`config.mk`:
```
export PLATFORM = asap7
export DESIGN_NAME = pulse_sequencer_flat
export DESIGN_NICKNAME = d
export VERILOG_FILES = /design/src/rtl/pulse_sequencer_pkg.sv /design/src/rtl/pulse_sequencer_if.sv /design/src/rtl/pulse_table.sv /design/src/rtl/pulse_sequencer.sv /design/src/flat_wrapper.sv
export SDC_FILE = /design/constraint.sdc
export NUM_CORES = 1
export LEC_CHECK = 0
export ABC_AREA = 1
export BUFFER_PORTS_ARGS = -buffer_cell BUFx2_ASAP7_75t_R
export CAP_MARGIN = 15
export CORE_MARGIN = 1.2
export CORE_UTILIZATION = 60
export CORNER = BC
export CTS_CLUSTER_DIAMETER = 8
export CTS_CLUSTER_SIZE = 8
export DETAILED_ROUTE_END_ITERATION = 10
export PLACE_DENSITY = 0.84
export SLEW_MARGIN = 20
export SYNTH_ARGS = -nofsm -noshare
export SYNTH_HDL_FRONTEND = slang
export SYNTH_HIERARCHICAL = 1
export SYNTH_MINIMUM_KEEP_SIZE = 0
export SYNTH_SLANG_ARGS = --single-unit
```
`constraint.sdc`:
```
# times in ps, capacitances in fF
create_clock -name clk -period 495 [get_ports clk]
set_input_delay 24.75 -clock clk [delete_from_list [all_inputs] [get_ports clk]]
set_output_delay 24.75 -clock clk [all_outputs]
set_load 2 [all_outputs]
```
`src/rtl/pulse_sequencer_pkg.sv`:
```
// Shared definitions for the pulse sequencer.
// Holds the FSM state encoding, the timer width and the packed layout of one
// event-table entry: {last, out[OUT_W-1:0], time[TIME_W-1:0]}.
package pulse_sequencer_pkg;

    localparam int TIME_W = 64;
    localparam int LAST_W = 1;
    localparam int STATE_W = 3;

    localparam int ENTRY_TIME_LSB = 0;
    localparam int ENTRY_OUT_LSB  = TIME_W;

    localparam logic [STATE_W-1:0] S_IDLE   = 3'd0;
    localparam logic [STATE_W-1:0] S_LOAD   = 3'd1;
    localparam logic [STATE_W-1:0] S_WAIT   = 3'd2;
    localparam logic [STATE_W-1:0] S_FIRE   = 3'd3;
    localparam logic [STATE_W-1:0] S_FINISH = 3'd4;

    // Total bits of one packed table entry for a given TTL word width.
    function automatic int entry_w(input int out_w);
        return LAST_W + out_w + TIME_W;
    endfunction

endpackage

```
`src/rtl/pulse_sequencer_if.sv`:
```
// Control/status bundle of the pulse sequencer.
//   cfg_we/cfg_addr/cfg_time/cfg_out/cfg_last : event-table write port
//   arm/abort                                 : sequence start/stop pulses
//   busy/done/ttl_out/event_strobe/event_idx/err_late : sequencer status
// master = controller driving the sequencer, slave = the sequencer itself.
interface pulse_sequencer_if #(
    parameter int DEPTH = 16,
    parameter int OUT_W = 8
) ();
    import pulse_sequencer_pkg::*;

    localparam int ADDR_W = $clog2(DEPTH);

    logic              cfg_we;
    logic [ADDR_W-1:0] cfg_addr;
    logic [TIME_W-1:0] cfg_time;
    logic [OUT_W-1:0]  cfg_out;
    logic              cfg_last;
    logic              arm;
    logic              abort;

    logic              busy;
    logic              done;
    logic [OUT_W-1:0]  ttl_out;
    logic              event_strobe;
    logic [ADDR_W-1:0] event_idx;
    logic              err_late;

    modport master (
        output cfg_we, cfg_addr, cfg_time, cfg_out, cfg_last, arm, abort,
        input  busy, done, ttl_out, event_strobe, event_idx, err_late
    );

    modport slave (
        input  cfg_we, cfg_addr, cfg_time, cfg_out, cfg_last, arm, abort,
        output busy, done, ttl_out, event_strobe, event_idx, err_late
    );

endinterface

```
`src/rtl/pulse_table.sv`:
```
// Event-table storage: DEPTH entries of WIDTH bits.
// Ports: clk; we/waddr/wdata synchronous write; raddr/rdata registered read
// (rdata reflects mem[raddr] one clock after raddr is presented).
// The array is deliberately not reset so it maps onto plain RAM.
module pulse_table #(
    parameter int DEPTH  = 16,
    parameter int WIDTH  = 73,
    parameter int ADDR_W = $clog2(DEPTH)
) (
    input  logic              clk,
    input  logic              we,
    input  logic [ADDR_W-1:0] waddr,
    input  logic [WIDTH-1:0]  wdata,
    input  logic [ADDR_W-1:0] raddr,
    output logic [WIDTH-1:0]  rdata
);

    logic [WIDTH-1:0] mem [DEPTH];

    always_ff @(posedge clk) begin
        if (we) begin
            mem[waddr] <= wdata;
        end
        rdata <= mem[raddr];
    end

endmodule

```
`src/rtl/pulse_sequencer.sv`:
```
// Pulse sequencer: plays a programmed event table against the ns_timer count.
// Ports: clk, reset (synchronous, active high), time_elaps (64-bit ns count),
// bus (slave side of pulse_sequencer_if: table writes, arm/abort, status and
// the registered TTL output word).
// After arm the time of the arm edge becomes t0; each entry fires once
// time_elaps - t0 (mod 2^64) reaches its offset.
module pulse_sequencer
    import pulse_sequencer_pkg::*;
#(
    parameter int               DEPTH       = 16,
    parameter int               OUT_W       = 8,
    parameter logic [OUT_W-1:0] IDLE_LEVEL  = '0,
    parameter int               LATE_TOL_NS = 10
) (
    input  logic              clk,
    input  logic              reset,
    input  logic [TIME_W-1:0] time_elaps,
    pulse_sequencer_if.slave  bus
);

    localparam int                ADDR_W    = $clog2(DEPTH);
    localparam int                ENTRY_W   = entry_w(OUT_W);
    localparam logic [ADDR_W-1:0] LAST_ADDR = ADDR_W'(DEPTH - 1);
    localparam logic [TIME_W-1:0] LATE_TOL  = TIME_W'(LATE_TOL_NS);

    logic [STATE_W-1:0] state;
    logic [ADDR_W-1:0]  ptr;
    logic [TIME_W-1:0]  t0;
    logic               first_wait;

    logic               table_we;
    logic [ENTRY_W-1:0] wr_entry;
    logic [ENTRY_W-1:0] entry;
    logic [TIME_W-1:0]  entry_time;
    logic [OUT_W-1:0]   entry_out;
    logic               entry_last;

    logic [TIME_W-1:0]  elapsed;
    logic [TIME_W-1:0]  lateness;
    logic               due;
    logic               late;

    // The table is frozen while a sequence runs.
    assign table_we = bus.cfg_we && (state == S_IDLE);
    assign wr_entry = {bus.cfg_last, bus.cfg_out, bus.cfg_time};

    pulse_table #(
        .DEPTH (DEPTH),
        .WIDTH (ENTRY_W)
    ) u_table (
        .clk   (clk),
        .we    (table_we),
        .waddr (bus.cfg_addr),
        .wdata (wr_entry),
        .raddr (ptr),
        .rdata (entry)
    );

    assign entry_time = entry[ENTRY_TIME_LSB +: TIME_W];
    assign entry_out  = entry[ENTRY_OUT_LSB +: OUT_W];
    assign entry_last = entry[ENTRY_W-1];

    // Modulo-2^64 subtraction makes a timer wrap between arm and fire invisible.
    assign elapsed  = time_elaps - t0;
    assign due      = (elapsed >= entry_time);
    // lateness is only meaningful once due, otherwise it would be a wrapped huge value.
    assign lateness = elapsed - entry_time;
    assign late     = due && (lateness > LATE_TOL);

    // Abort outranks everything else, including a fire in the same cycle.
    always_ff @(posedge clk) begin
        if (reset) begin
            state            <= S_IDLE;
            ptr              <= '0;
            t0               <= '0;
            first_wait       <= 1'b0;
            bus.busy         <= 1'b0;
            bus.done         <= 1'b0;
            bus.event_strobe <= 1'b0;
            bus.event_idx    <= '0;
            bus.err_late     <= 1'b0;
            bus.ttl_out      <= IDLE_LEVEL;
        end else begin
            bus.done         <= 1'b0;
            bus.event_strobe <= 1'b0;
            if ((state != S_IDLE) && bus.abort) begin
                state       <= S_IDLE;
                bus.busy    <= 1'b0;
                bus.ttl_out <= IDLE_LEVEL;
            end else begin
                case (state)
                    S_IDLE: begin
                        if (bus.arm && !bus.abort) begin
                            t0           <= time_elaps;
                            ptr          <= '0;
                            bus.err_late <= 1'b0;
                            bus.busy     <= 1'b1;
                            state        <= S_LOAD;
                        end
                    end
                    S_LOAD: begin
                        first_wait <= 1'b1;
                        state      <= S_WAIT;
                    end
                    S_WAIT: begin
                        first_wait <= 1'b0;
                        if (first_wait && late) begin
                            bus.err_late <= 1'b1;
                        end
                        if (due) begin
                            state <= S_FIRE;
                        end
                    end
                    S_FIRE: begin
                        bus.ttl_out      <= entry_out;
                        bus.event_strobe <= 1'b1;
                        bus.event_idx    <= ptr;
                        if (entry_last || (ptr == LAST_ADDR)) begin
                            state <= S_FINISH;
                        end else begin
                            ptr   <= ptr + 1'b1;
                            state <= S_LOAD;
                        end
                    end
                    S_FINISH: begin
                        bus.done <= 1'b1;
                        bus.busy <= 1'b0;
                        state    <= S_IDLE;
                    end
                    default: begin
                        state <= S_IDLE;
                    end
                endcase
            end
        end
    end

endmodule

```
`src/flat_wrapper.sv`:
```
// flat-port wrapper written by rule: the top's interface ports become plain ports
module pulse_sequencer_flat import pulse_sequencer_pkg::*;
#(
    parameter int               DEPTH       = 16,
    parameter int               OUT_W       = 8,
    parameter logic [OUT_W-1:0] IDLE_LEVEL  = '0,
    parameter int               LATE_TOL_NS = 10
)
  (clk, reset, time_elaps, bus_cfg_we, bus_cfg_addr, bus_cfg_time, bus_cfg_out, bus_cfg_last, bus_arm, bus_abort, bus_busy, bus_done, bus_ttl_out, bus_event_strobe, bus_event_idx, bus_err_late);
  pulse_sequencer_if #(.DEPTH(DEPTH), .OUT_W(OUT_W)) bus_i ();
  input  logic clk;
  input  logic reset;
  input  logic [TIME_W-1:0] time_elaps;
  input wire logic [$bits(bus_i.cfg_we)-1:0] bus_cfg_we;
  input wire logic [$bits(bus_i.cfg_addr)-1:0] bus_cfg_addr;
  input wire logic [$bits(bus_i.cfg_time)-1:0] bus_cfg_time;
  input wire logic [$bits(bus_i.cfg_out)-1:0] bus_cfg_out;
  input wire logic [$bits(bus_i.cfg_last)-1:0] bus_cfg_last;
  input wire logic [$bits(bus_i.arm)-1:0] bus_arm;
  input wire logic [$bits(bus_i.abort)-1:0] bus_abort;
  output wire logic [$bits(bus_i.busy)-1:0] bus_busy;
  output wire logic [$bits(bus_i.done)-1:0] bus_done;
  output wire logic [$bits(bus_i.ttl_out)-1:0] bus_ttl_out;
  output wire logic [$bits(bus_i.event_strobe)-1:0] bus_event_strobe;
  output wire logic [$bits(bus_i.event_idx)-1:0] bus_event_idx;
  output wire logic [$bits(bus_i.err_late)-1:0] bus_err_late;
  assign bus_i.cfg_we = bus_cfg_we;
  assign bus_i.cfg_addr = bus_cfg_addr;
  assign bus_i.cfg_time = bus_cfg_time;
  assign bus_i.cfg_out = bus_cfg_out;
  assign bus_i.cfg_last = bus_cfg_last;
  assign bus_i.arm = bus_arm;
  assign bus_i.abort = bus_abort;
  assign bus_busy = bus_i.busy;
  assign bus_done = bus_i.done;
  assign bus_ttl_out = bus_i.ttl_out;
  assign bus_event_strobe = bus_i.event_strobe;
  assign bus_event_idx = bus_i.event_idx;
  assign bus_err_late = bus_i.err_late;
  pulse_sequencer #(.DEPTH(DEPTH), .OUT_W(OUT_W), .IDLE_LEVEL(IDLE_LEVEL), .LATE_TOL_NS(LATE_TOL_NS)) u_core (.clk(clk), .reset(reset), .time_elaps(time_elaps), .bus(bus_i));
endmodule
```
`asap7_excerpts/config.mk`:
```
# From asap7/config.mk (excerpt)
# The design's config.mk overrides what is set with ?=.
export DONT_USE_CELLS          = *x1p*_ASAP7* *xp*_ASAP7*
export DONT_USE_CELLS          += SDF* ICG*
export PLACE_DENSITY ?= 0.60
export MIN_ROUTING_LAYER       ?= M2
export MIN_CLK_ROUTING_LAYER   ?= M4
export MAX_ROUTING_LAYER       ?= M7
```
`asap7_excerpts/tech.lef`:
```
# From asap7/lef/asap7_tech_1x_201209.lef (excerpt)
LAYER M1
  TYPE ROUTING ;
  DIRECTION VERTICAL ;
  PITCH 0.036 ;
  WIDTH 0.018 ;
END M1
LAYER M2
  TYPE ROUTING ;
  DIRECTION HORIZONTAL ;
  WIDTH 0.018 ;
  PITCH 0.045 0.036 ;
END M2
LAYER M3
  TYPE ROUTING ;
  DIRECTION VERTICAL ;
  PITCH 0.036 ;
  WIDTH 0.018 ;
END M3
LAYER M4
  TYPE ROUTING ;
  DIRECTION HORIZONTAL ;
  PITCH 0.048 ;
  WIDTH 0.024 ;
END M4
LAYER M5
  TYPE ROUTING ;
  DIRECTION VERTICAL ;
  PITCH 0.048 ;
  WIDTH 0.024 ;
END M5
LAYER M6
  TYPE ROUTING ;
  DIRECTION HORIZONTAL ;
  PITCH 0.064 ;
  WIDTH 0.032 ;
END M6
LAYER M7
  TYPE ROUTING ;
  DIRECTION VERTICAL ;
  PITCH 0.064 ;
  WIDTH 0.032 ;
  TYPE ROUTING ;
  DIRECTION VERTICAL ;
END M7
# From asap7/lef/asap7sc7p5t_28_R_1x_220121a.lef (excerpt)
SITE asap7sc7p5t
  CLASS CORE ;
  SIZE 0.054 BY 0.270 ;
END asap7sc7p5t
```
`asap7_excerpts/setRC.tcl`:
```
# From asap7/setRC.tcl (excerpt)
# kohm/um and fF/um, for estimates until the routed wires are extracted.
set_layer_rc -layer M2 -resistance 4.62311E-02 -capacitance 1.84542E-01
set_layer_rc -layer M3 -resistance 3.63251E-02 -capacitance 1.53955E-01
set_layer_rc -layer M4 -resistance 2.03083E-02 -capacitance 1.89434E-01
set_layer_rc -layer M5 -resistance 1.93005E-02 -capacitance 1.71593E-01
set_layer_rc -layer M6 -resistance 1.18619E-02 -capacitance 1.76146E-01
set_layer_rc -layer M7 -resistance 1.25311E-02 -capacitance 1.47030E-01
set_wire_rc -signal -resistance 3.23151E-02 -capacitance 1.73323E-01
set_wire_rc -clock -resistance 5.13971E-02 -capacitance 1.44549E-01
```
`asap7_excerpts/cells.lib`:
```
/* Excerpt of the cell library that the flow read, with its values unchanged. It holds, for a
   selection of cell families, the type with the most instances after synthesis of the first run.
   Some cells of the worst setup path after layout of the first run are included. Delay tables are
   given for some arcs of that path, cut to the rows and columns near its slews and loads. Of an
   arc's conditions, only those that set its delay on the path are kept. All files have the units
   and conditions of the first. Other cells, attributes and tables are omitted. */
/* asap7/lib/NLDM/asap7sc7p5t_AO_RVT_FF_nldm_211120.lib.gz */
library (asap7sc7p5t_AO_RVT_FF_nldm_211120) {
  delay_model : table_lookup;
  capacitive_load_unit (1,ff);
  leakage_power_unit : "1pW";
  time_unit : "1ps";
  voltage_unit : "1V";
  input_threshold_pct_fall : 50;
  input_threshold_pct_rise : 50;
  nom_temperature : 0;
  nom_voltage : 0.77;
  output_threshold_pct_fall : 50;
  output_threshold_pct_rise : 50;
  slew_lower_threshold_pct_fall : 10;
  slew_lower_threshold_pct_rise : 10;
  slew_upper_threshold_pct_fall : 90;
  slew_upper_threshold_pct_rise : 90;
  operating_conditions (PVT_0P77V_0C) {
    process : 1;
    temperature : 0;
    voltage : 0.77;
  }
  cell (AOI21x1_ASAP7_75t_R) {
    area : 0.11664;
    leakage_power () {
      value : 80.7926;
    }
    pin (Y) {
      direction : output;
      function : "(!A1 * !B) + (!A2 * !B)";
    }
    pin (A1) {
      direction : input;
      capacitance : 1.23979;
    }
    pin (A2) {
      direction : input;
      capacitance : 1.08977;
    }
    pin (B) {
      direction : input;
      capacitance : 1.24162;
    }
  }
}
/* asap7/lib/NLDM/asap7sc7p5t_OA_RVT_FF_nldm_211120.lib.gz */
library (asap7sc7p5t_OA_RVT_FF_nldm_211120) {
  lu_table_template (delay_template_7x7_x1) {
    variable_1 : input_net_transition;
    variable_2 : total_output_net_capacitance;
  }
  cell (OAI21x1_ASAP7_75t_R) {
    area : 0.11664;
    pin (Y) {
      direction : output;
      function : "(!A1 * !A2) + (!B)";
      timing () {
        related_pin : "A1";
        timing_sense : negative_unate;
        timing_type : combinational;
        cell_fall (delay_template_7x7_x1) {
          index_1 ("5, 10, 20");
          index_2 ("0.72, 1.44, 2.88");
          values ( \
            "5.76011, 7.29546, 10.2493", \
            "6.50992, 8.20331, 11.2231", \
            "7.56468, 9.48916, 12.9308" \
          );
        }
      }
    }
    pin (A1) {
      direction : input;
      capacitance : 1.23921;
    }
    pin (A2) {
      direction : input;
      capacitance : 1.07892;
    }
    pin (B) {
      direction : input;
      capacitance : 1.37889;
    }
  }
}
/* asap7/lib/NLDM/asap7sc7p5t_SIMPLE_RVT_FF_nldm_211120.lib.gz */
library (asap7sc7p5t_SIMPLE_RVT_FF_nldm_250407) {
  lu_table_template (delay_template_7x7) {
    variable_1 : input_net_transition;
    variable_2 : total_output_net_capacitance;
  }
  cell (FAx1_ASAP7_75t_R) {
    area : 0.20412;
    pin (CON) {
      direction : output;
      function : "(!A * !B) + (!A * !CI) + (!B * !CI)";
      timing () {
        related_pin : "A";
        timing_sense : negative_unate;
        timing_type : combinational;
        when : "(!B * CI)";
        cell_fall (delay_template_7x7) {
          index_1 ("10, 20, 40");
          index_2 ("1.44, 2.88, 5.76");
          values ( \
            "15.3753, 21.2833, 33.0175", \
            "17.4043, 23.3177, 35.0709", \
            "20.5431, 27.0434, 39.0475" \
          );
        }
      }
    }
    pin (SN) {
      direction : output;
      function : "(A * B * !CI) + (A * !B * CI) + (!A * B * CI) + (!A * !B * !CI)";
    }
    pin (A) {
      direction : input;
      capacitance : 2.04328;
    }
    pin (B) {
      direction : input;
      capacitance : 2.24198;
    }
    pin (CI) {
      direction : input;
      capacitance : 1.65129;
    }
  }
  cell (NAND2x1_ASAP7_75t_R) {
    area : 0.08748;
    cell_leakage_power : 73.0228;
    leakage_power () {
      value : 73.0228;
    }
    pin (Y) {
      direction : output;
      function : "(!A) + (!B)";
    }
    pin (A) {
      direction : input;
      capacitance : 1.07898;
    }
    pin (B) {
      direction : input;
      capacitance : 1.08055;
    }
  }
  cell (NAND3x1_ASAP7_75t_R) {
    area : 0.16038;
    pin (Y) {
      direction : output;
      function : "(!A) + (!B) + (!C)";
      timing () {
        related_pin : "C";
        timing_sense : negative_unate;
        timing_type : combinational;
        cell_rise (delay_template_7x7) {
          index_1 ("5, 10, 20, 40");
          index_2 ("1.44, 2.88, 5.76");
          values ( \
            "12.9302, 16.903, 24.6576", \
            "14.5585, 18.5541, 26.3416", \
            "17.9823, 21.9882, 29.7872", \
            "23.981, 28.7165, 36.8085" \
          );
        }
      }
    }
    pin (A) {
      direction : input;
      capacitance : 1.42068;
    }
    pin (B) {
      direction : input;
      capacitance : 1.38196;
    }
    pin (C) {
      direction : input;
      capacitance : 1.33341;
    }
  }
  cell (NOR2x1_ASAP7_75t_R) {
    area : 0.08748;
    pin (Y) {
      direction : output;
      function : "(!A * !B)";
      timing () {
        related_pin : "B";
        timing_sense : negative_unate;
        timing_type : combinational;
        cell_fall (delay_template_7x7) {
          index_1 ("5, 10, 20");
          index_2 ("5.76, 11.52");
          values ( \
            "17.8188, 31.1867", \
            "19.3799, 32.7821", \
            "22.5113, 35.9617" \
          );
        }
      }
    }
    pin (A) {
      direction : input;
      capacitance : 1.08944;
    }
    pin (B) {
      direction : input;
      capacitance : 1.10419;
    }
  }
  cell (XOR2x2_ASAP7_75t_R) {
    area : 0.16038;
    pin (Y) {
      direction : output;
      function : "(A * !B) + (!A * B)";
      timing () {
        related_pin : "A";
        timing_sense : positive_unate;
        timing_type : combinational;
        when : "!B";
        cell_fall (delay_template_7x7) {
          index_1 ("10, 20, 40");
          index_2 ("1.44, 2.88");
          values ( \
            "20.2846, 22.86", \
            "23.4707, 26.0325", \
            "28.8609, 31.5017" \
          );
        }
      }
    }
    pin (A) {
      direction : input;
      capacitance : 0.995826;
    }
    pin (B) {
      direction : input;
      capacitance : 1.08174;
    }
  }
}
/* asap7/lib/NLDM/asap7sc7p5t_SEQ_RVT_FF_nldm_220123.lib */
library (asap7sc7p5t_SEQ_RVT_FF_nldm_220123) {
  cell (DFFHQNx1_ASAP7_75t_R) {
    area : 0.2916;
    leakage_power () {
      value : 150.698;
    }
    pin (QN) {
      direction : output;
      function : "IQN";
    }
    pin (CLK) {
      direction : input;
      capacitance : 0.52201;
    }
    pin (D) {
      direction : input;
      capacitance : 0.62135;
    }
    ff (IQN,IQNN) {
      clocked_on : "CLK";
      next_state : "!D";
    }
  }
}
```
# == Word level (Yosys, flattened, before mapping) ==
# Memory sizes are Yosys's and may differ from the RTL's. A register that Yosys moved wholly into a read port is not among the register bits.
# Index checks and enable logic that the tools add are counted.
# word_totals
reg_bits,88
latch_bits,0
ram_bits,1168
rom_bits,0
inputBits,146
output_inout_bits,16
elab_cells,64
memories,1
# memory_table
memory,depth,width,read_ports,rd_ports_with_merged_regs,wr,line_no,text
u_core.u_table.mem,16,73,1,1,1,pulse_table.sv:18,logic [WIDTH-1:0] mem [DEPTH];
# classes
n_addsub,3
mul,0
div_mod_pow,0
n_lt_le_gt_ge,2
eq_ne,9
shift,0
muxes,17
bitwise,1
n_reduce_logical,21
# op_table
cell,count
$sub A64 B64 Y64,2
$ge A64 B64 Y1,1
$gt A64 B4 Y1 const B,1
$pmux W3 S4,1
$mux W3,3
$mux W4,2
$pmux W4 S2,1
$reduce_and A2 Y1,4
$reduce_and A4 Y1,2
$reduce_bool A2 Y1,4
$mux W1,7
$eq A3 B2 Y1 const B,2
$pmux W1 S2,3
$logic_and A1 B1 Y1,5
$add A4 B1 Y4 const B,1
$eq A4 B4 Y1 const B,1
$ne A2 B1 Y1 const B,2
$ne A2 B2 Y1 const B,2
$eq A3 B1 Y1 const B,1
$eq A3 B3 Y1 const B,1
$logic_not A3 Y1,1
$reduce_and A3 Y1,1
$reduce_bool A3 Y1,1
$reduce_or A2 Y1,1
3 further kinds,3

# == Logic depth before layout (Yosys ltp) ==
# Gate-level depths: netlist of the first run.
# depth
word_depth,7
depth_mapped,30
ltp_nobuf,29

# == Hierarchy ==
# The synthesis of the first run kept the hierarchy.
# modules_own_cells
module,instances,cells_each,area_per_inst_um2,seq_area_each_um2
pulse_table,1,6598,867.904,361.876
pulse_sequencer,1,3060,316.984,25.661

# == Least setup slack after synthesis of the first run ==
# Ideal clock, no wire load.
# synth_path
path_kind,reg2reg
start,register u_core.t0[1]
end,register u_core/bus.err_late (netlist name)
setup_ps,15.0
arrival_time_ps,456.0
required_ps,480.0
path_slack_ps,24.0
path_stages_with_launch,27
n_path_buf,2
period_less_slack_ps,471.0
path_cell_list,DFFHQNx1 BUFx2 INVx1 FAx1 BUFx2 INVx1 NOR2x1 AOI21x1 OAI21x1 NAND2x2 INVx2 OAI21x1 NAND2x1 XOR2x2 XOR2x2 NOR2x2 NAND2x1 NOR2x1 AOI21x1 OAI21x1 AOI21x1 XOR2x2 NAND3x1 NOR2x1 NAND3x1 OAI21x1 AOI21x1
# synth_between
elab_chain_cells,7
elab_cells_between_ends,8
cone_classes,2 x add/sub; 2 x order compare; 1 x eq/ne; 3 x reduce/logical
# synth_rtl
element,line_no,text
start: declaration,pulse_sequencer.sv:28,logic [TIME_W-1:0] t0;
start signal: assignment,pulse_sequencer.sv:94,t0 <= time_elaps;
$sub A64 B64 Y64 *,pulse_sequencer.sv:64,assign elapsed = time_elaps - t0;
$sub A64 B64 Y64,pulse_sequencer.sv:67,assign lateness = elapsed - entry_time;
$gt A64 B4 Y1,pulse_sequencer.sv:68,assign late = due && (lateness > LATE_TOL);
$logic_and A1 B1 Y1 *,pulse_sequencer.sv:68,
$logic_and A1 B1 Y1 *,pulse_sequencer.sv:107,if (first_wait && late) begin
$ne A2 B1 Y1 (no source line) *,--,
$reduce_and A4 Y1 (no source line) *,--,
# Every way passes the cells marked *; elsewhere a longest branch is shown, timed or not.
# A chain may end at the register's enable or synchronous reset.

# == Worst setup path in the final report of the first run ==
# layout_path
start,register u_core.t0[0]
end,register u_core/bus.err_late (netlist name)
# layout_between
elab_chain_cells,7
elab_cells_between_ends,8
cone_classes,2 x add/sub; 2 x order compare; 1 x eq/ne; 3 x reduce/logical
# layout_rtl
element,line_no
$sub A64 B64 Y64 *,pulse_sequencer.sv:64
$sub A64 B64 Y64,pulse_sequencer.sv:67
$gt A64 B4 Y1,pulse_sequencer.sv:68
$logic_and A1 B1 Y1 *,pulse_sequencer.sv:68
$logic_and A1 B1 Y1 *,pulse_sequencer.sv:107
$ne A2 B1 Y1 (no source line) *,--
$reduce_and A4 Y1 (no source line) *,--
# Marked as above.

# == Use of the excerpt's cells after synthesis of the first run ==
# synth_cell_usage
cell,count,area_um2
NAND2x1,2015,176.272
DFFHQNx1,1329,387.536
AOI21x1,1213,141.484
NOR2x1,913,79.869
OAI21x1,644,75.116
XOR2x2,111,17.802
NAND3x1,92,14.755
FAx1,2,0.408
other types (35),3339,291.644
all cells,9658,1184.887

# == Slew, load and delay along the final worst setup path of the first run ==
# With extracted wires. A load is pins plus wire; the timer also models wire resistance, so a delay can differ from the table's value at that load.
# layout_path_start
path_kind,reg2reg
launch_clk_at_ps,92.2
# layout_arcs
cell,arc,edges,input_wire_delay_ps,input_slew_ps,load_fF,arc_delay_ps,t_out_ps
DFFHQNx1,CLK to QN,rise to fall,0.0,9.0,1.97,39.1,131.3
NOR2x1,B to Y,fall to rise,0.1,20.5,3.21,17.3,148.7
FAx1,A to CON,rise to fall,0.2,24.4,2.96,24.3,173.2
BUFx3,A to Y,fall to fall,0.4,37.8,5.98,25.3,198.9
NAND3x1,C to Y,fall to rise,0.3,14.7,4.43,24.1,223.3
AOI21x1,A1 to Y,rise to fall,0.6,36.9,5.82,25.4,249.4
NAND2x1,B to Y,fall to rise,1.1,36.2,5.87,30.5,281.0
AOI21x1,A2 to Y,rise to fall,1.2,43.2,1.60,12.9,295.1
OAI21x1,A2 to Y,fall to rise,0.3,16.7,4.45,19.6,315.0
NAND3x1,A to Y,rise to fall,1.1,32.8,2.50,14.6,330.7
AOI21x1,A2 to Y,fall to rise,0.3,21.3,1.36,12.7,343.7
NOR2x1,B to Y,rise to fall,0.1,16.9,6.94,22.8,366.6
NOR2x1,B to Y,fall to rise,2.7,42.7,3.41,23.0,392.3
INVx1,A to Y,rise to fall,0.2,31.1,2.34,14.8,407.3
NOR2x1,A to Y,fall to rise,0.2,19.1,4.42,19.5,427.0
AND3x1,A to Y,rise to rise,0.6,31.4,3.04,29.2,456.8
AND3x1,A to Y,rise to rise,0.5,23.2,1.55,23.3,480.6
AOI21x1,A2 to Y,rise to fall,0.2,14.4,1.10,8.4,489.1
XOR2x2,A to Y,fall to fall,0.1,14.9,1.50,21.9,511.1
NAND2x1,A to Y,fall to rise,0.2,8.8,1.47,11.0,522.4
NOR3x1,C to Y,rise to fall,0.2,14.1,1.24,13.5,536.1
NAND2x1,B to Y,fall to rise,0.1,15.5,1.55,11.8,547.9
OAI21x1,A1 to Y,rise to fall,0.2,15.3,1.18,8.2,556.4
AOI21x1,A2 to Y,fall to rise,0.1,11.4,0.77,9.2,565.6
# layout_path_end
arrival_time_ps,565.7
required_ps,569.4
path_slack_ps,3.7

==> impl_metrics.sql, run 1 <==
INSERT INTO impl_metrics (metric_group, metric, value, unit) VALUES
('global_routing', 'grt_use_total', '15.38', '%'),
('power_and_ir_drop', 'ir_drop', '7.482', 'mV'),
('timing', 'fin_hold_ws', '9.357', 'ps'),
('global_routing', 'grt_max_degree', '96', ''),
('drt', 'drt_wl_total', '28.83', 'mm'),
('run_status', 'run_status', 'complete, no violations', ''),
('timing', 'setup_viol', '0', ''),
('floorplan', 'placement_rows', '164', ''),
('placed_design', 'io_buffers', '161', ''),
('yosys', 'post_synthesis_area_per_instance', '0.1227', 'um2'),
('final_layout', 'drive_above_1_share', '27.59', '%'),
('floorplan', 'coreArea', '0.001966', 'mm2'),
('job', 'maximum_capacitance_violations', '0', ''),
('critical_path', 'critical-path-top-cell-by-count', 'AOI21x1_ASAP7_75t_R', ''),
('clocking', 'worst_case_clock_buffer_depth', '3', ''),
('floorplan', 'start_util', '60.28', '%'),
('critical_path', 'timing.setup.critical_path_class', 'register to register', ''),
('drt', 'detail_route.first_pass.iterations', '7', ''),
('critical_path', 'crit_start', 'u_core/t0[0]$_SDFFE_PP0P_', ''),
('critical_path', 'worst_setup_ep_type', 'register', ''),
('clocking', 'cts_buffers', '190', ''),
('yosys', 'yosysSeqAreaShare', '32.71', '%'),
('critical_path', 'critical_path.max_stage_delay', '39', 'ps'),
('yosys', 'ys_ff_latch', '1329', ''),
('timing', 'relSlewSlack', '12.95', '%'),
('yosys', 'synth_top_area_share', '32.71', '%'),
('drt', 'drtIter0Drc', '1439', ''),
('critical_path', 'critPathSlowestCell', 'DFFHQNx1_ASAP7_75t_R', ''),
('hold_path', 'hold-path-cell-count', '6', ''),
('clocking', 'number_of_h_tree_levels', '4', ''),
('timing', 'slew_viol_final', '0', ''),
('floorplan', 'design.portCount', '162', ''),
('power_and_ir_drop', 'power_frac_clock', '31.6', '%'),
('clocking', 'clk_latency', '107', 'ps'),
('timing', 'final.min_clock_period', '491.3', 'ps'),
('power_and_ir_drop', 'power.density_cell_area', '17680', 'mW/mm2'),
('clocking', 'clock_sinks', '1329', ''),
('floorplan', 'floorplan.die.width', '46.84', 'um'),
('clocking', 'root_driver', 'BUFx16f_ASAP7_75t_R', ''),
('critical_path', 'critPathRequiredTime', '569', 'ps'),
('global_routing', 'number_of_global_route_vias_before_repair', '79200', ''),
('hold_path', 'worstHoldStart', 'time_elaps[0]', ''),
('power_and_ir_drop', 'total_switching_power', '7.296', 'mW'),
('final_layout', 'diodes', '0', ''),
('power_and_ir_drop', 'leakage', '850.9', 'nW'),
('clocking', 'clk_pin_slew', '9', 'ps'),
('clocking', 'cts_tree', 'done', ''),
('timing', 'max_clock_freq', '2035', 'MHz'),
('hold_path', 'timing.hold.worst.class', 'primary input to register', ''),
('placed_design', 'gp_routability_congestion', '0.6729', ''),
('drt', 'routed-wl-m4', '4.022', 'mm'),
('yosys', 'ys.warnings.count', '34', ''),
('critical_path', 'worstPathArrival', '566', 'ps'),
('power_and_ir_drop', 'p_sw_share', '31.30', '%'),
('drt', 'routed-wl-m3', '14.20', 'mm'),
('yosys', 'mappedNetlistNets', '9806', ''),
('critical_path', 'r2r.worst_path.cells', '23', ''),
('power_and_ir_drop', 'internal_power', '16.01', 'mW'),
('drt', 'drc_errors', '0', ''),
('critical_path', 'crit_path_cell_trace', 'NOR2x1 > FAx1 > BUFx3 > NAND3x1 > AOI21x1 > NAND2x1 > AOI21x1 > OAI21x1 > NAND3x1 > AOI21x1 > NOR2x1 > NOR2x1 > INVx1 > NOR2x1 > AND3x1 > AND3x1 > AOI21x1 > XOR2x2 > NAND2x1 > NOR3x1 > NAND2x1 > OAI21x1 > AOI21x1', ''),
('yosys', 'yosysUniqueCellTypes', '43', ''),
('final_layout', 'final_net_count', '10510', ''),
('placed_design', 'detailed_placement_wirelength_estimate', '19.08', 'mm'),
('yosys', 'synth_cells', '9658', ''),
('placed_design', 'placed_area', '0.001166', 'mm2'),
('yosys', 'cell_type_contributing_the_most_total_cell_area_after_synthesis', 'DFFHQNx1_ASAP7_75t_R', ''),
('final_layout', 'post-route-cell-area', '0.001319', 'mm2'),
('global_routing', 'grt_pass1_wl', '43.47', 'mm'),
('timing', 'finalCritPeriodShare', '99.25', '%'),
('drt', 'avgViaCountPerCell', '8.048', ''),
('yosys', 'netlist_top_cells_area', 'DFFHQNx1_ASAP7_75t_R (33%), NAND2x1_ASAP7_75t_R (15%), AOI21x1_ASAP7_75t_R (12%), OA21x2_ASAP7_75t_R (8.8%), NOR2x1_ASAP7_75t_R (6.7%)', '');
## metal layers
layer | vias up | global-route usage (%)
M4 | 672 | 4.315
M5 | 2 | 3.318
M3 | 6348 | 31.73
M6 | 0 | 0
M1 | 32530 | -
M2 | 47390 | 35.43
M7 | - | 0
## logic make-up (layout without fill, tap and decap cells)
| logic type | Yosys count | after routing | synth area share (%) |
|---|---|---|---|
| xor+xnor | 175 | 175 | 2.376 |
| compound gates | 3371 | 3371 | 30.92 |
| simple gates | 3270 | 3270 | 25.28 |
| buf+inv | 1503 | 2236 | 8.590 |
| flops | 1329 | 1329 | 32.71 |
| fa+ha+maj | 10 | 10 | 0.1230 |
## through the flow
stage	cells	utilization (%)	power [mW]	setup TNS [ps]
after detailed placement	9765	59.30	15.60	0
after floorplan	9658	-	14.85	0
after CTS	10780	66.94	23.19	0
final	10800	67.10	23.31	0
after global routing	10800	67.10	23.85	-0.4347
after global placement	9765	59.30	15.50	0
## power by group through the flow
stage | clock network (mW) | registers [mW] | logic (mW)
after floorplan | 0 | 8.08 | 6.77
after global placement | 0 | 8.20 | 7.29
after detailed placement | 0 | 8.23 | 7.37
after CTS | 7.37 | 8.14 | 7.68
after global routing | 7.55 | 8.22 | 8.08
final | 7.37 | 8.15 | 7.80
## what timing repair did
| action | in CTS | in global routing |
|---|---|---|
| gates resized for setup | 0 | 39 |
| hold buffers | 797 | 0 |
| setup buffers | 0 | 18 |
| endpoints found under the hold margin | 1255 | 0 |
| setup endpoints to repair | 0 | 2 |
## final timing paths
path,endpoint,slack [ps]
setup / recovery,u_core/bus.err_late$_SDFFE_PP0P_,4
hold / removal,u_core/t0[0]$_SDFFE_PP0P_,9
setup reg to reg,u_core/bus.err_late$_SDFFE_PP0P_,4
hold reg to reg,u_core/u_table/mem[4][55]$_DFFE_PP_,45
## critical path, delay by kind of cell (launching register included)
family / cells / cell delay [ps]
compound gates: 7 / 96
fa+ha+maj: 1 / 24
flops: 1 / 39
simple gates: 12 / 241
buf+inv: 2 / 40
xor+xnor: 1 / 22
## state kept, by name, summed over array words and instances, names as in the netlist
register,flops
u_core/bus.done,1
u_core/ptr,4
u_core/first_wait,1
u_core/bus.err_late,1
u_core/u_table/rdata,73
u_core/bus.event_idx,4
u_core/bus.busy,1
u_core/t0,64
u_core/state,3
u_core/bus.ttl_out,8
u_core/u_table/mem,1168
u_core/bus.event_strobe,1
## cell usage after synthesis, drive strengths merged
master / count
NAND2: 2038
DFFHQN: 1329
AOI21: 1213
OA21: 1026
NOR2: 940
INV: 861
OAI21: 644
BUF: 642
AO21: 426
XOR2: 114
AND2: 96
NAND3: 93
XNOR2: 61
OA211: 52
NOR3: 50
AND3: 44
MAJ: 8
AOI211: 4
AND4: 3
OR2: 3
AO221: 2
AOI221: 2
FA: 2
OR3: 2
AOI22: 1
OAI22: 1
OR4: 1
## cells in the final DEF, fill, tap and decap left out, types with 3 or more instances in the layout
cell,n
NAND2x1_ASAP7_75t_R,1992
NOR2x1_ASAP7_75t_R,909
INVx3_ASAP7_75t_R,12
OR2x2_ASAP7_75t_R,3
OAI21x1_ASAP7_75t_R,644
XOR2x2_ASAP7_75t_R,111
NOR2x2_ASAP7_75t_R,31
CKINVDCx20_ASAP7_75t_R,4
INVx1_ASAP7_75t_R,829
BUFx4f_ASAP7_75t_R,4
AOI211x1_ASAP7_75t_R,4
MAJx2_ASAP7_75t_R,8
DFFHQNx1_ASAP7_75t_R,1306
OA21x2_ASAP7_75t_R,1026
NAND2x2_ASAP7_75t_R,46
BUFx12_ASAP7_75t_R,3
XNOR2x1_ASAP7_75t_R,3
BUFx3_ASAP7_75t_R,137
AND2x2_ASAP7_75t_R,96
INVx2_ASAP7_75t_R,19
AND4x1_ASAP7_75t_R,3
BUFx2_ASAP7_75t_R,960
NAND3x1_ASAP7_75t_R,91
AND3x1_ASAP7_75t_R,42
AOI21x1_ASAP7_75t_R,1213
INVx5_ASAP7_75t_R,3
OA211x2_ASAP7_75t_R,52
XOR2x1_ASAP7_75t_R,3
AO21x1_ASAP7_75t_R,424
CKINVDCx16_ASAP7_75t_R,4
BUFx6f_ASAP7_75t_R,56
XNOR2x2_ASAP7_75t_R,58
BUFx24_ASAP7_75t_R,196
DFFHQNx2_ASAP7_75t_R,23
NOR3x1_ASAP7_75t_R,50
## area by class of cell
class                           count  area (um2)
Inverter                          861       38.49
Clock inverter                     17       5.468
Tap cell                          411       11.98
Timing Repair Buffer             1154       91.18
Sequential cell                  1329       387.9
Fill cell                        8622       646.7
Clock buffer                      204       86.49
Multi-Input combinational cell   6826       697.3
Power figures use the tool's default switching activity.
==> run 2: changes to the inputs <==
ABC_AREA = default   (was 1)
SYNTH_HIERARCHICAL = default   (was 1)
SYNTH_MINIMUM_KEEP_SIZE = default   (was 0)
==> run 2 against run 1 <==
- the run now ends with setup timing unresolved
- routed wire length shrank 8.5%
- clock-buffer cell count rose by 16
- power is 14% higher
- global-route usage increased by 0.17 points
- worst hold slack worse by 3.0 ps
- sequential cell count did not move
- critical path depth shrank 1
- first-iteration DRC count increased by 36%
- final area fell by 7.6%
- setup slack lost 37 ps
- critical path type unchanged
==> impl_metrics.sql, run 2 <==
INSERT INTO impl_metrics (metric_group, metric, value, unit) VALUES
('timing', 'setup_slack', '-33.55', 'ps'),
('critical_path', 'startpoint_type', 'register', ''),
('placed_design', 'place.detailed.instances', '9040', ''),
('yosys', 'yosys_most_used_dff', 'DFFHQNx1_ASAP7_75t_R', ''),
('hold_path', 'worstHoldStart', 'bus_cfg_time[49]', ''),
('clocking', 'clk_latency', '104', 'ps'),
('yosys', 'synth.cell_area', '0.001059', 'mm2'),
('final_layout', 'diodes', '0', ''),
('final_layout', 'post-route-cell-area', '0.001219', 'mm2'),
('timing', 'timing.final.hold_violations', '0', ''),
('timing', 'fin_skew', '16.64', 'ps'),
('critical_path', 'timing.setup.critical_path_class', 'register to register', ''),
('placed_design', 'placed_area', '0.001094', 'mm2'),
('hold_path', 'hold-path-cell-count', '6', ''),
('power_and_ir_drop', 'ir_drop', '8.133', 'mV'),
('clocking', 'cts_tree', 'done', ''),
('placed_design', 'preCtsSetupSlack', '-36.13', 'ps'),
('critical_path', 'worstPathArrival', '612', 'ps'),
('clocking', 'worst_case_clock_buffer_depth', '3', ''),
('final_layout', 'largest_reg_flops', '1168', ''),
('floorplan', 'coreArea', '0.001756', 'mm2'),
('critical_path', 'r2r_path_start', 'u_core.t0[0]$_SDFFE_PP0P_', ''),
('drt', 'antenna_left', '0', ''),
('clocking', 'root_driver', 'BUFx8_ASAP7_75t_R', ''),
('floorplan', 'design.portCount', '162', ''),
('floorplan', 'start_util', '60.33', '%'),
('yosys', 'yosysSeqAreaShare', '36.58', '%'),
('power_and_ir_drop', 'leakage', '799.1', 'nW'),
('global_routing', 'global_route.overflow_total', '0', ''),
('critical_path', 'critical_path.max_stage_delay', '36', 'ps'),
('final_layout', 'layout.cells.most_common_list', 'AO21x1_ASAP7_75t_R (1638), DFFHQNx1_ASAP7_75t_R (1324), NOR2x1_ASAP7_75t_R (1232)', ''),
('job', 'maximum_capacitance_violations', '0', ''),
('timing', 'finalCritPeriodShare', '106.8', '%'),
('global_routing', 'grt_max_degree', '93', ''),
('final_layout', 'final_common_cell', 'AO21x1_ASAP7_75t_R', ''),
('drt', 'drt_wl_total', '26.37', 'mm'),
('timing', 'relSlewSlack', '19.69', '%'),
('drt', 'avgViaCountPerCell', '8.249', ''),
('critical_path', 'worst_setup_ep_type', 'register', ''),
('power_and_ir_drop', 'power.density_cell_area', '21730', 'mW/mm2'),
('floorplan', 'placement_rows', '155', ''),
('drt', 'detail_routed_net_length_per_standard_cell', '2.631', 'um'),
('final_layout', 'drive_above_1_share', '36.10', '%'),
('final_layout', 'final_cell_count_no_fill', '10020', ''),
('timing', 'final.min_clock_period', '528.6', 'ps'),
('critical_path', 'critical-path-top-cell-by-count', 'OR5x1_ASAP7_75t_R', ''),
('critical_path', 'critPathSlowestCell', 'DFFHQNx1_ASAP7_75t_R', ''),
('placed_design', 'gp_routability_congestion', '0.6315', ''),
('floorplan', 'die_footprint', '0.001973', 'mm2'),
('yosys', 'mappedNetlistNets', '8660', ''),
('yosys', 'synth_most_common_cell', 'AO21x1_ASAP7_75t_R', ''),
('yosys', 'synth_top_area_share', '36.58', '%'),
('global_routing', 'number_of_global_route_vias_before_repair', '75460', ''),
('timing', 'grt_setup_unrepaired', 'yes', ''),
('final_layout', 'fillCellCount', '7703', ''),
('floorplan', 'dieHeight', '44.42', 'um'),
('floorplan', 'floorplan.die.width', '44.42', 'um'),
('yosys', 'post_synthesis_area_per_instance', '0.1244', 'um2'),
('critical_path', 'r2r.worst_path.cells', '22', ''),
('hold_path', 'timing.hold.worst.class', 'primary input to register', ''),
('clocking', 'clock_sinks', '1329', ''),
('yosys', 'netlist_top_cells_count', 'AO21x1_ASAP7_75t_R (1639), DFFHQNx1_ASAP7_75t_R (1329), NOR2x1_ASAP7_75t_R (1232), BUFx2_ASAP7_75t_R (602), NAND2x1_ASAP7_75t_R (590)', ''),
('timing', 'slew_viol_final', '0', ''),
('final_layout', 'final_net_count', '9738', ''),
('yosys', 'netlist_top_cells_area', 'DFFHQNx1_ASAP7_75t_R (37%), AO21x1_ASAP7_75t_R (14%), NOR2x1_ASAP7_75t_R (10%), OA211x2_ASAP7_75t_R (5.6%), NAND2x1_ASAP7_75t_R (4.9%)', ''),
('drt', 'drc_errors', '0', ''),
('final_layout', 'areaGrowthSynthToFinish', '15.04', '%'),
('clocking', 'clk_pin_slew', '8', 'ps'),
('global_routing', 'grt_use_total', '15.55', '%'),
('critical_path', 'setup.reg_to_reg.worst_slack', '-34', 'ps'),
('final_layout', 'layout_top_registers', 'u_core.u_table.mem: 1168 flops, u_core.u_table.rdata: 73 flops, u_core.t0: 64 flops', ''),
('clocking', 'cts_buffers', '186', ''),
('drt', 'total_number_of_vias', '82690', ''),
('drt', 'detail_route.first_pass.iterations', '4', ''),
('timing', 'max_clock_freq', '1892', 'MHz'),
('clocking', 'number_of_h_tree_levels', '4', ''),
('global_routing', 'grt_pass1_wl', '39.89', 'mm'),
('critical_path', 'critPathRequiredTime', '579', 'ps'),
('hold_path', 'worstHoldEndpoint', 'u_core.u_table.mem[11][49]$_DFFE_PP_', ''),
('yosys', 'synth_cells', '8512', ''),
('critical_path', 'critical_path.reg2reg.endpoint', 'u_core.bus.err_late$_SDFFE_PP0P_', ''),
('run_status', 'run_status', 'complete, but fails checks', ''),
('yosys', 'cell_type_contributing_the_most_total_cell_area_after_synthesis', 'DFFHQNx1_ASAP7_75t_R', ''),
('yosys', 'ys_ff_latch', '1329', ''),
('run_status', 'failing_checks', 'setup timing', ''),
('timing', 'worst_pin_slew', '257.0', 'ps'),
('timing', 'setup_viol', '2', ''),
('yosys', 'yosysUniqueCellTypes', '62', ''),
('yosys', 'synth-async-reset-ratio', '0', '%'),
('placed_design', 'detailed_placement_wirelength_estimate', '16.73', 'mm'),
('final_layout', 'largest_register', 'u_core.u_table.mem', ''),
('placed_design', 'io_buffers', '161', ''),
('critical_path', 'crit_path_cell_trace', 'OR2x2 > INVx2 > FAx1 > MAJx2 > OA21x2 > AO21x2 > AO221x2 > BUFx6f > BUFx3 > AO221x1 > NAND2x1 > AND2x2 > AND2x2 > AND4x1 > OA31x2 > NOR3x1 > AO221x1 > OR5x1 > OR4x1 > OR5x1 > OR5x1 > OA211x2', ''),
('critical_path', 'critical_path.max_fanout', '4', ''),
('yosys', 'ys.warnings.count', '1', ''),
('drt', 'drtIter0Drc', '1958', '');
run 2: through the flow:
stage	total power [mW]	TNS (ps)	utilization (%)	hold slack, ps
2_1_floorplan	18.58	-33.59	-	19.48
4_1_cts	26.32	-49.60	69.40	0.2626
5_1_grt	27.11	-57.16	69.40	0.3097
6_report	26.49	-42.53	69.40	6.379
3_5_place_dp	20.36	-43.06	62.28	37.58
3_3_place_gp	20.20	-42.08	62.28	37.76
run 2: worst max path at each step:
stage | from | end | slack [ps] | cells after the start
2_1_floorplan | u_core.t0[0]$_SDFFE_PP0P_ | u_core.bus.err_late$_SDFFE_PP0P_ | -34 | 20
3_3_place_gp | time_elaps[0] | u_core.bus.err_late$_SDFFE_PP0P_ | -39 | 22
5_1_grt | u_core.t0[0]$_SDFFE_PP0P_ | u_core.bus.err_late$_SDFFE_PP0P_ | -41 | 21
4_1_cts | u_core.t0[0]$_SDFFE_PP0P_ | u_core.bus.err_late$_SDFFE_PP0P_ | -36 | 21
6_report | u_core.t0[0]$_SDFFE_PP0P_ | u_core.bus.err_late$_SDFFE_PP0P_ | -34 | 22
3_5_place_dp | time_elaps[0] | u_core.bus.err_late$_SDFFE_PP0P_ | -36 | 22
run 2: cell families after synthesis:
group	share of synthesized area [%]
flops	36.58
xor+xnor	3.753
buf+inv	6.397
simple gates	25.00
fa+ha+maj	0.8933
compound gates	27.37
run 2: layer usage:
layer / global-route usage, % / routed length (um) / share of wire, % / up-vias
M1: - / - / - / 31190
M2: 35.36 / 8677 / 33 / 44230
M3: 32.88 / 13130 / 50 / 6585
M4: 3.943 / 3734 / 14 / 679
M5: 3.280 / 823 / 3.1 / 6
M6: 0 / 6 / 0.023 / 0
M7: 0 / 0 / 0 / -
run 2: final cells by class:
cell class	count	area, um2	area share, %
sequential	1329	387.7	31.81
tap	388	11.31	0.9284
inverter	472	20.75	1.702
clock inverter	14	6.299	0.5169
clock buffer	220	63.45	5.207
multi-input combinational	6084	605.6	49.70
timing repair buffer	1517	123.5	10.14
run 2: what timing repair did:
| action | 4_1_cts | 5_1_grt |
|---|---|---|
| setup buffers | 10 | 0 |
| endpoints found under the setup margin | 2 | 2 |
| endpoints found under the hold margin | 1247 | 0 |
| hold buffers | 740 | 0 |
| pin swaps | 43 | 16 |
| resized for setup | 11 | 0 |
run 2: report_power, final:
group / internal, mW / switching, mW
clock: 3.67 / 1.97
combinational: 6.64 / 4.53
sequential: 7.93 / 1.75
total: 18.2 / 8.25
run 2: critical path: cells and delay by family, from the launching register on:
family,cells,cell delay (ps)
buf+inv,3,36
simple gates,10,230
compound gates,7,167
fa+ha+maj,2,41
flops,1,36
==> run 3: changes to the inputs <==
ABC_AREA = 1   (was default)
==> run 3 against run 2 <==
- the run now ends clean
- power shrank 13%
- sequential share of layout area decreased by 0.77 points
- sequential power down 16%
- register-to-register slack better by 47 ps
- core utilization shrank 0.19 points
- worst hold slack better by 0.57 ps
- combinational power is 30% lower
- synthesized area rose by 3.1%
- routed wire length up 4.4%
- synthesized cell count grew 4.1%
- largest cell class unchanged
- largest power group is now registers
==> impl_metrics.sql, run 3 <==
INSERT INTO impl_metrics (metric_group, metric, value, unit) VALUES
('run_status', 'run_status', 'complete, no violations', ''),
('drt', 'total_number_of_vias', '83090', ''),
('drt', 'detail_routed_net_length_per_standard_cell', '2.733', 'um'),
('critical_path', 'critical_path.reg2reg.endpoint', 'u_core.bus.err_late$_SDFFE_PP0P_', ''),
('global_routing', 'grt_use_total', '15.63', '%'),
('power_and_ir_drop', 'leakage', '821.2', 'nW'),
('timing', 'setup_viol', '0', ''),
('timing', 'relSlewSlack', '30.21', '%'),
('job', 'maximum_capacitance_violations', '0', ''),
('timing', 'slew_viol_final', '0', ''),
('clocking', 'clock_sinks', '1329', ''),
('global_routing', 'number_of_global_route_vias_before_repair', '75490', ''),
('clocking', 'cts_tree', 'done', ''),
('yosys', 'synth-async-reset-ratio', '0', '%'),
('critical_path', 'critical_path.max_fanout', '5', ''),
('yosys', 'cell_type_contributing_the_most_total_cell_area_after_synthesis', 'DFFHQNx1_ASAP7_75t_R', ''),
('critical_path', 'worstPathArrival', '559', 'ps'),
('clocking', 'clk_latency', '100', 'ps'),
('final_layout', 'layout_top_registers', 'u_core.u_table.mem: 1168 flops, u_core.u_table.rdata: 73 flops, u_core.t0: 64 flops', ''),
('drt', 'drt_wl_total', '27.54', 'mm'),
('final_layout', 'areaGrowthSynthToFinish', '14.49', '%'),
('drt', 'detail_route.first_pass.iterations', '5', ''),
('global_routing', 'global_route.overflow_total', '0', ''),
('drt', 'drc_errors', '0', ''),
('drt', 'drtIter0Drc', '1565', ''),
('yosys', 'yosysSeqAreaShare', '35.50', '%'),
('timing', 'worst_pin_slew', '223.3', 'ps'),
('clocking', 'clk_pin_slew', '9', 'ps'),
('final_layout', 'largest_register', 'u_core.u_table.mem', ''),
('floorplan', 'die_footprint', '0.002030', 'mm2'),
('yosys', 'mappedNetlistNets', '9008', ''),
('final_layout', 'largest_reg_flops', '1168', ''),
('drt', 'avgViaCountPerCell', '8.248', ''),
('power_and_ir_drop', 'design_power_total', '23.15', 'mW'),
('floorplan', 'coreArea', '0.001806', 'mm2'),
('floorplan', 'floorplan.die.width', '45.06', 'um'),
('critical_path', 'critPathRequiredTime', '573', 'ps'),
('critical_path', 'worst_setup_ep_type', 'register', ''),
('hold_path', 'hold-path-cell-count', '6', ''),
('yosys', 'synth_cells', '8860', ''),
('yosys', 'netlist_top_cells_area', 'DFFHQNx1_ASAP7_75t_R (35%), OA21x2_ASAP7_75t_R (13%), NAND2x1_ASAP7_75t_R (13%), AO21x1_ASAP7_75t_R (7.4%), OAI21x1_ASAP7_75t_R (5.0%)', ''),
('yosys', 'yosysUniqueCellTypes', '34', ''),
('global_routing', 'grt.busiest_layer', 'M2', ''),
('global_routing', 'grt_pass1_wl', '41.13', 'mm'),
('final_layout', 'diodes', '0', ''),
('critical_path', 'r2r.worst_path.cells', '23', ''),
('clocking', 'worst_case_clock_buffer_depth', '3', ''),
('timing', 'max_clock_freq', '2078', 'MHz'),
('yosys', 'ys_ff_latch', '1329', ''),
('global_routing', 'groute.layer.m2.usage', '35.10', '%'),
('placed_design', 'detailed_placement_wirelength_estimate', '18.06', 'mm'),
('critical_path', 'startpoint_type', 'register', ''),
('final_layout', 'layout.cells.most_common_list', 'NAND2x1_ASAP7_75t_R (1594), OA21x2_ASAP7_75t_R (1420), DFFHQNx1_ASAP7_75t_R (1302)', ''),
('timing', 'timing.final.hold_violations', '0', ''),
('hold_path', 'worstHoldEndpoint', 'u_core.u_table.mem[13][0]$_DFFE_PP_', ''),
('clocking', 'cts_buffers', '186', ''),
('global_routing', 'groute.layer.m4.usage', '4.185', '%'),
('yosys', 'synth.cell_area', '0.001092', 'mm2'),
('power_and_ir_drop', 'ir_drop', '7.410', 'mV'),
('floorplan', 'placement_rows', '157', ''),
('critical_path', 'setup.reg_to_reg.worst_slack', '14', 'ps'),
('floorplan', 'start_util', '60.45', '%'),
('global_routing', 'grt_util_m3', '33.21', '%'),
('final_layout', 'final_net_count', '9802', ''),
('floorplan', 'dieHeight', '45.06', 'um'),
('yosys', 'ys.warnings.count', '1', ''),
('critical_path', 'r2r_path_start', 'u_core.t0[32]$_SDFFE_PP0P_', ''),
('final_layout', 'final_common_cell', 'NAND2x1_ASAP7_75t_R', ''),
('critical_path', 'timing.setup.critical_path_class', 'register to register', ''),
('yosys', 'synth_top_area_share', '35.50', '%'),
('timing', 'final.min_clock_period', '481.3', 'ps'),
('yosys', 'synth_most_common_cell', 'NAND2x1_ASAP7_75t_R', ''),
('power_and_ir_drop', 'power.density_cell_area', '18520', 'mW/mm2'),
('placed_design', 'io_buffers', '161', ''),
('final_layout', 'drive_above_1_share', '35.93', '%'),
('final_layout', 'fin_util', '69.21', '%'),
('yosys', 'netlist_top_cells_count', 'NAND2x1_ASAP7_75t_R (1649), OA21x2_ASAP7_75t_R (1420), DFFHQNx1_ASAP7_75t_R (1329), AO21x1_ASAP7_75t_R (925), INVx1_ASAP7_75t_R (649)', ''),
('placed_design', 'gp_routability_congestion', '0.6609', ''),
('placed_design', 'place.detailed.instances', '8995', ''),
('clocking', 'number_of_h_tree_levels', '4', ''),
('global_routing', 'grt_max_degree', '127', ''),
('timing', 'fin_hold_ws', '6.945', 'ps'),
('final_layout', 'final_cell_count_no_fill', '10070', ''),
('clocking', 'root_driver', 'BUFx16f_ASAP7_75t_R', ''),
('hold_path', 'worstHoldStart', 'bus_cfg_time[0]', ''),
('drt', 'antenna_left', '0', ''),
('yosys', 'post_synthesis_area_per_instance', '0.1232', 'um2'),
('timing', 'fin_skew', '18.39', 'ps'),
('yosys', 'yosys_most_used_dff', 'DFFHQNx1_ASAP7_75t_R', ''),
('hold_path', 'timing.hold.worst.class', 'primary input to register', ''),
('timing', 'finalCritPeriodShare', '97.22', '%'),
('floorplan', 'design.portCount', '162', '');
run 3: cell count changes after synthesis, sizes merged, moves of 136 or more:
cell / previous run / this run
NOR2: 1232 / 638
AND4: 151 / 0
AND2: 395 / 112
OA21: 228 / 1420
OR3: 147 / 7
NAND2: 591 / 1667
OR2: 143 / 7
OA211: 509 / 173
INV: 472 / 666
AOI21: 89 / 402
OAI21: 145 / 466
AO21: 1645 / 925
run 3: critical path: stages, from the launching register on:
cell	delay, ps
DFFHQNx2_ASAP7_75t_R	52
XNOR2x2_ASAP7_75t_R	33
NOR2x1_ASAP7_75t_R	21
NAND2x1_ASAP7_75t_R	21
BUFx3_ASAP7_75t_R	17
OAI21x1_ASAP7_75t_R	10
AOI21x1_ASAP7_75t_R	31
OAI21x1_ASAP7_75t_R	21
NOR3x1_ASAP7_75t_R	19
OAI21x1_ASAP7_75t_R	19
NAND2x2_ASAP7_75t_R	26
NOR2x2_ASAP7_75t_R	19
NAND2x1_ASAP7_75t_R	21
NOR2x1_ASAP7_75t_R	22
INVx2_ASAP7_75t_R	12
NOR2x1_ASAP7_75t_R	12
OAI21x1_ASAP7_75t_R	12
NAND2x1_ASAP7_75t_R	10
XOR2x2_ASAP7_75t_R	22
NAND3x1_ASAP7_75t_R	12
NOR2x1_ASAP7_75t_R	15
NAND3x1_ASAP7_75t_R	15
OAI21x1_ASAP7_75t_R	9
AOI21x1_ASAP7_75t_R	9
run 3: where the power goes:
part / switching, mW / internal [mW] / leakage (nW)
logic: 3.76 / 4.12 / 539
clock network: 1.96 / 5.16 / 89.9
registers: 1.17 / 6.99 / 193
total: 6.89 / 16.3 / 821
run 3: kinds of logic after synthesis:
group,after synthesis,share of synthesized area (%)
and+or+nand+nor,2630,22.44
adders and majority gates,7,0.09749
AOI/OAI and AO/OA,3472,32.98
DFF,1329,35.50
xor gates and xnor gates,149,2.189
buffers and inverters,1273,6.793
run 3: worst max-delay path by stage:
stage                                       endpoint                       start
finish              u_core.bus.err_late$_SDFFE_PP0P_  u_core.t0[32]$_SDFFE_PP0P_
detailed placement  u_core.bus.err_late$_SDFFE_PP0P_   u_core.t0[4]$_SDFFE_PP0P_
CTS                 u_core.bus.err_late$_SDFFE_PP0P_  u_core.t0[26]$_SDFFE_PP0P_
global placement    u_core.bus.err_late$_SDFFE_PP0P_  u_core.t0[30]$_SDFFE_PP0P_
floorplan           u_core.bus.err_late$_SDFFE_PP0P_   u_core.t0[1]$_SDFFE_PP0P_
global route        u_core.bus.err_late$_SDFFE_PP0P_   u_core.t0[6]$_SDFFE_PP0P_
run 3: routing by layer:
layer | vias to the layer above | share of wire, % | wire length (um)
M1 | 30930 | - | -
M2 | 45040 | 33 | 9122
M3 | 6450 | 50 | 13780
M4 | 653 | 14 | 3810
M5 | 8 | 3.0 | 820
M6 | 2 | 0.015 | 4
M7 | - | 0.011 | 3
run 3: area by class of cell:
cell class                      count  area, um2
Timing Repair Buffer             1213      96.88
Sequential cell                  1329      388.0
Inverter                          666      29.66
Clock inverter                     16      6.007
Tap cell                          393      11.46
Clock buffer                      199      82.92
Multi-Input combinational cell   6258      635.1
Fill cell                        8034      556.1
run 3: metrics by stage:
stage | TNS (ps) | instance area (um2) | worst slack [ps]
after floorplan | 0 | 1092 | 6.692
after global placement | 0 | 1092 | 13.42
after detailed placement | 0 | 1092 | 10.53
after CTS | 0 | 1238 | 2.832
after global routing | -4.087 | 1250 | -4.087
final | 0 | 1250 | 13.75
run 3: timing repair:
action | 4_1_cts | 5_1_grt
endpoints found under the setup margin | 1 | 1
pin swaps | 0 | 75
endpoints found under the hold margin | 1252 | 0
setup buffers | 0 | 73
gates resized for setup | 1 | 97
hold buffers | 788 | 0
